File: src/rtl/mem_arbiter.sv
// Purpose : arbitrates one shared single-port memory between instruction fetch (IF) and data memory (DM).
// Latency : ack pulses MEM_LAT+2 cycles after the IDLE cycle in which the request was sampled.
// Backpressure: the loser and any in-flight requester see stall_*; requests are only sampled in IDLE.
//
// Ports:
//   clk_i, rst_i                          clock, synchronous active-high reset
//   if_req_i/if_addr_i -> if_ack_o/if_rdata_o          fetch read channel
//   dm_req_i/dm_we_i/dm_addr_i/dm_wdata_i -> dm_ack_o/dm_rdata_o   load/store channel
//   mem_en_o/mem_we_o/mem_addr_o/mem_wdata_o, mem_rdata_i          shared memory port
//   stall_if_o, stall_dm_o                pipeline freeze requests (combinational)
module mem_arbiter #(
    parameter int MEM_LAT = 2
) (
    input  logic        clk_i,
    input  logic        rst_i,
    input  logic        if_req_i,
    input  logic [31:0] if_addr_i,
    output logic        if_ack_o,
    output logic [31:0] if_rdata_o,
    input  logic        dm_req_i,
    input  logic        dm_we_i,
    input  logic [31:0] dm_addr_i,
    input  logic [31:0] dm_wdata_i,
    output logic        dm_ack_o,
    output logic [31:0] dm_rdata_o,
    output logic        mem_en_o,
    output logic        mem_we_o,
    output logic [31:0] mem_addr_o,
    output logic [31:0] mem_wdata_o,
    input  logic [31:0] mem_rdata_i,
    output logic        stall_if_o,
    output logic        stall_dm_o
);

    typedef enum logic [1:0] {IDLE, ISSUE, WAIT, DONE} state_t;

    localparam logic       GRANT_IF = 1'b0;
    localparam logic       GRANT_DM = 1'b1;
    // ISSUE loads MEM_LAT-1 so the capture edge lands MEM_LAT cycles after the issue cycle.
    localparam logic [3:0] LAT_LOAD = 4'(MEM_LAT - 1);

    state_t      state, state_nxt;
    logic [3:0]  cnt, cnt_nxt;
    logic        last_grant, last_grant_nxt;
    logic        winner, winner_nxt;
    logic        grant_dm;

    logic        mem_en_nxt, mem_we_nxt;
    logic [31:0] mem_addr_nxt, mem_wdata_nxt;
    logic        if_ack_nxt, dm_ack_nxt;
    logic [31:0] if_rdata_nxt, dm_rdata_nxt;

    // DM wins when alone, or on contention when IF had the previous grant.
    assign grant_dm   = dm_req_i && (!if_req_i || (last_grant == GRANT_IF));

    assign stall_if_o = if_req_i && !if_ack_o;
    assign stall_dm_o = dm_req_i && !dm_ack_o;

    always_comb begin
        state_nxt      = state;
        cnt_nxt        = cnt;
        last_grant_nxt = last_grant;
        winner_nxt     = winner;
        mem_en_nxt     = 1'b0;
        mem_we_nxt     = mem_we_o;
        mem_addr_nxt   = mem_addr_o;
        mem_wdata_nxt  = mem_wdata_o;
        if_ack_nxt     = 1'b0;
        dm_ack_nxt     = 1'b0;
        if_rdata_nxt   = if_rdata_o;
        dm_rdata_nxt   = dm_rdata_o;

        case (state)
            IDLE: begin
                if (if_req_i || dm_req_i) begin
                    state_nxt      = ISSUE;
                    mem_en_nxt     = 1'b1;
                    winner_nxt     = grant_dm;
                    last_grant_nxt = grant_dm;
                    if (grant_dm) begin
                        mem_we_nxt    = dm_we_i;
                        mem_addr_nxt  = dm_addr_i;
                        mem_wdata_nxt = dm_wdata_i;
                    end else begin
                        mem_we_nxt    = 1'b0;
                        mem_addr_nxt  = if_addr_i;
                        mem_wdata_nxt = '0;
                    end
                end
            end
            ISSUE: begin
                cnt_nxt   = LAT_LOAD;
                state_nxt = WAIT;
            end
            WAIT: begin
                if (cnt == 4'd0) begin
                    state_nxt = DONE;
                    if (winner == GRANT_DM) begin
                        dm_ack_nxt = 1'b1;
                        // Stores complete with an ack but leave the load data untouched.
                        if (!mem_we_o) begin
                            dm_rdata_nxt = mem_rdata_i;
                        end
                    end else begin
                        if_ack_nxt   = 1'b1;
                        if_rdata_nxt = mem_rdata_i;
                    end
                end else begin
                    cnt_nxt = cnt - 4'd1;
                end
            end
            DONE: begin
                state_nxt = IDLE;
            end
            default: begin
                state_nxt = IDLE;
            end
        endcase
    end

    always_ff @(posedge clk_i) begin
        if (rst_i) begin
            state       <= IDLE;
            cnt         <= '0;
            last_grant  <= GRANT_IF;
            winner      <= GRANT_IF;
            mem_en_o    <= 1'b0;
            mem_we_o    <= 1'b0;
            mem_addr_o  <= '0;
            mem_wdata_o <= '0;
            if_ack_o    <= 1'b0;
            dm_ack_o    <= 1'b0;
            if_rdata_o  <= '0;
            dm_rdata_o  <= '0;
        end else begin
            state       <= state_nxt;
            cnt         <= cnt_nxt;
            last_grant  <= last_grant_nxt;
            winner      <= winner_nxt;
            mem_en_o    <= mem_en_nxt;
            mem_we_o    <= mem_we_nxt;
            mem_addr_o  <= mem_addr_nxt;
            mem_wdata_o <= mem_wdata_nxt;
            if_ack_o    <= if_ack_nxt;
            dm_ack_o    <= dm_ack_nxt;
            if_rdata_o  <= if_rdata_nxt;
            dm_rdata_o  <= dm_rdata_nxt;
        end
    end

endmodule

File: config.mk
export PLATFORM = asap7
export DESIGN_NAME = mem_arbiter
export DESIGN_NICKNAME = d
export VERILOG_FILES = /design/src/rtl/mem_arbiter.sv
export SDC_FILE = /design/constraint.sdc
export NUM_CORES = 1
export LEC_CHECK = 0
export BUFFER_PORTS_ARGS = -buffer_cell BUFx2_ASAP7_75t_R
export CAP_MARGIN = 15
export CORE_MARGIN = 3
export CORE_UTILIZATION = 50
export CORNER = BC
export DETAILED_ROUTE_END_ITERATION = 7
export PLACE_DENSITY = 0.92
export REMOVE_ABC_BUFFERS = 1
export SLEW_MARGIN = 20
export SYNTH_ARGS = -nofsm -noshare
export SYNTH_HDL_FRONTEND = slang
export SYNTH_SLANG_ARGS = --single-unit
File: constraint.sdc
# times in ps, capacitances in fF
create_clock -name clk_i -period 256 [get_ports clk_i]
set_input_delay 12.8 -clock clk_i [delete_from_list [all_inputs] [get_ports clk_i]]
set_output_delay 12.8 -clock clk_i [all_outputs]
set_load 0.5 [all_outputs]
==> flow_metrics.env <==
export IMPL_status="complete, no violations"
export IMPL_synth_fa_ha_area_frac=0
export IMPL_fin_util=0.811
export IMPL_ys_ff_latch=139
export IMPL_max_slew_margin=0.459
export IMPL_syn_area_um2=85.3
export IMPL_cts_tree="done"
export IMPL_critPathArrivalTime_ps=300
export IMPL_cts_buffers=17
export IMPL_syn_area_per_cell_um2=0.129
export IMPL_finalCritPeriodShare=0.955
export IMPL_synth_top_cell_area_share=0.475
export IMPL_synthCells=663
export IMPL_grt_pass1_wl_um=4540
export IMPL_synthDistinctLibCells=26
export IMPL_drc=0
export IMPL_tightest_slew_ps=173
export IMPL_routedWlPerCell_um=2.67
export IMPL_setup_viol=0
export IMPL_die_y_um=19.1
export IMPL_synth_comb_area_leader="compound AO/OA/AOI/OAI gates"
export IMPL_clkSlewWorstSetupHoldPaths_ps=12
export IMPL_drive_above_1_share=0.629
export IMPL_synth_common_cells="DFFHQNx1, INVx1, OA211x2, NAND2x1, AO21x1"
export IMPL_insertion_delay_ps=61
export IMPL_dp_cells=979
export IMPL_worst_r2r_cell_count=5
export IMPL_fin_tns_setup_ps=0
export IMPL_wirelength_um=3570
export IMPL_nets=1363
export IMPL_endpoint_kind="register"
export IMPL_dp_slack_ps=31.5
export IMPL_cap_violations=0
export IMPL_core_rowCount=47
export IMPL_critPathKind="reg2reg"
export IMPL_synth_main_ff_cell="DFFHQNx1"
export IMPL_synth_compound_area_frac=0.299
export IMPL_synth_simple_gate_area_frac=0.0974
export IMPL_grt_overflow=0
export IMPL_register_area_um2=40.5
export IMPL_ir_worst_vdd_v=0.00764
export IMPL_syn_to_final_growth_pct=57.0
export IMPL_grt_max_degree=84
export IMPL_setup_worst_path_start_class="register"
export IMPL_worstPathMaxFanout=32
export IMPL_holdWs_ps=1.11
export IMPL_cts_root_buf="BUFx4"
export IMPL_hold_viol=0
export IMPL_synthTopCellsByArea="DFFHQNx1, OA211x2, INVx1, NAND2x1, AO21x1"
export IMPL_h_tree_depth=4
export IMPL_fmax_mhz=4090
export IMPL_ant_nets=0
export IMPL_rsz0062_at_grt="false"
export IMPL_whs_path_depth=5
export IMPL_multi_input_area_um2=34.0
export IMPL_via_per_inst=7.05
export IMPL_grt_usage=0.100
export IMPL_synthArstFlopShare=0
export IMPL_yosysWarnings=1
export IMPL_yosys_area_top_type="DFFHQNx1"
export IMPL_cts_sinks=139
export IMPL_dieArea_um2=363
export IMPL_powerDensity_nw_per_um2=18700
export IMPL_power_leakage_nw=85.2
export IMPL_io_buffers=266
export IMPL_clock_skew_ps=3.54
export IMPL_vias=9403
export IMPL_diodes=0
export IMPL_worstPathRequired_ps=312
export IMPL_finalMaxSlewViolations=0
export IMPL_gp_congestion=0.560
export IMPL_hp_class="in2reg"
export IMPL_die_w_um=19.1
export IMPL_drtPass1Iterations=4
export IMPL_core_um2=165
export IMPL_grt_pass1_vias=7893
export IMPL_start_util=0.517
export IMPL_dp_hpwl_um=2050
export IMPL_pin_count=267
export IMPL_setup_ws_ps=11.5
export IMPL_cts_path_max_buffers=2
export IMPL_synth_xor_area_frac=0
export IMPL_instances_no_fill=1334
export IMPL_ys_seq_area_frac=0.475
export IMPL_timing_final_crit_period_ps=245
export IMPL_initialDrtViolationCount=351
export IMPL_fillerInstances=528
==> power breakdown <==
| part | total [W] | internal, W | switching, W |
|---|---|---|---|
| registers | 0.000968 | 0.000922 | 0.0000458 |
| logic | 0.000555 | 0.000308 | 0.000246 |
| clock network | 0.000977 | 0.000625 | 0.000353 |
| total | 0.00250 | 0.00186 | 0.000645 |
==> registers in the layout (all words and copies together), names as in the netlist <==
name         count
dm_rdata_o      32
if_rdata_o      32
mem_addr_o      32
mem_wdata_o     32
cnt              4
state            2
dm_ack_o         1
if_ack_o         1
mem_en_o         1
mem_we_o         1
winner           1
==> placed cells by master, fill, tap and decap left out <==
master / count
BUFx2: 592
DFFHQNx1: 139
INVx1: 138
OA211x2: 129
NAND2x1: 66
AO21x1: 65
AO32x1: 33
BUFx10: 16
BUFx3: 11
AND2x2: 7
AND4x1: 5
AND3x1: 4
BUFx24: 4
INVx3: 4
OA21x2: 3
NOR2x1: 3
BUFx6f: 3
INVx2: 2
OR3x1: 2
INVx5: 2
NAND3x1: 1
OR5x2: 1
OR2x2: 1
NAND3x2: 1
OAI21x1: 1
AOI21x1: 1
AOI211x1: 1
OA31x2: 1
OR4x1: 1
BUFx4: 1
BUFx4f: 1
BUFx12: 1
==> final cells by class <==
type,instances,share of cell area
clock buffers,23,0.0408
clock inverters,6,0.00370
inverters,140,0.0459
multi-input cells,326,0.254
flip-flops and latches,139,0.303
well taps,94,0.0205
repair buffers,606,0.333
==> path summary, 6_finish.rpt <==
kind | startpoint | endpoint | slack, ps
setup / recovery | state[1] | dm_rdata_o[2] | 11
hold / removal | dm_wdata_i[20] | mem_wdata_o[20] | 1
setup reg to reg | state[1] | dm_rdata_o[2] | 11
hold reg to reg | cnt[3] | dm_ack_o | 46
==> layer usage <==
layer | global-route usage | up-vias | wire (um)
M7 | 0 | - | 0
M4 | 0.101 | 194 | 759
M6 | 0 | 0 | 0
M3 | 0.183 | 1142 | 1610
M5 | 0.0384 | 4 | 218
M1 | - | 3386 | -
M2 | 0.174 | 4677 | 973
==> critical path, cell delays in order (launching register included) <==
cell and delay (ps):
DFFHQNx1 54, INVx1 30, AND4x1 31, NAND2x1 51
OA211x2 46, BUFx2 15
==> cell families after synthesis <==
group | count (synthesis)
AND/OR/NAND/NOR | 92
buffers and inverters | 198
flip-flops | 139
AO/OA/AOI/OAI | 234
==> timing repair <==
action                    CTS  global route
resized for setup           0             0
hold endpoints to repair  136            76
setup buffers               0             0
hold buffers              204           122
==> stage by stage <==
step	power, W	cell area, um^2
finish	0.00250	134
global route	0.00254	134
CTS	0.00242	125
detailed placement	0.00140	104
global placement	0.00140	104
floorplan	0.00126	80.5
Note: power is estimated with default switching activity, not from simulation.
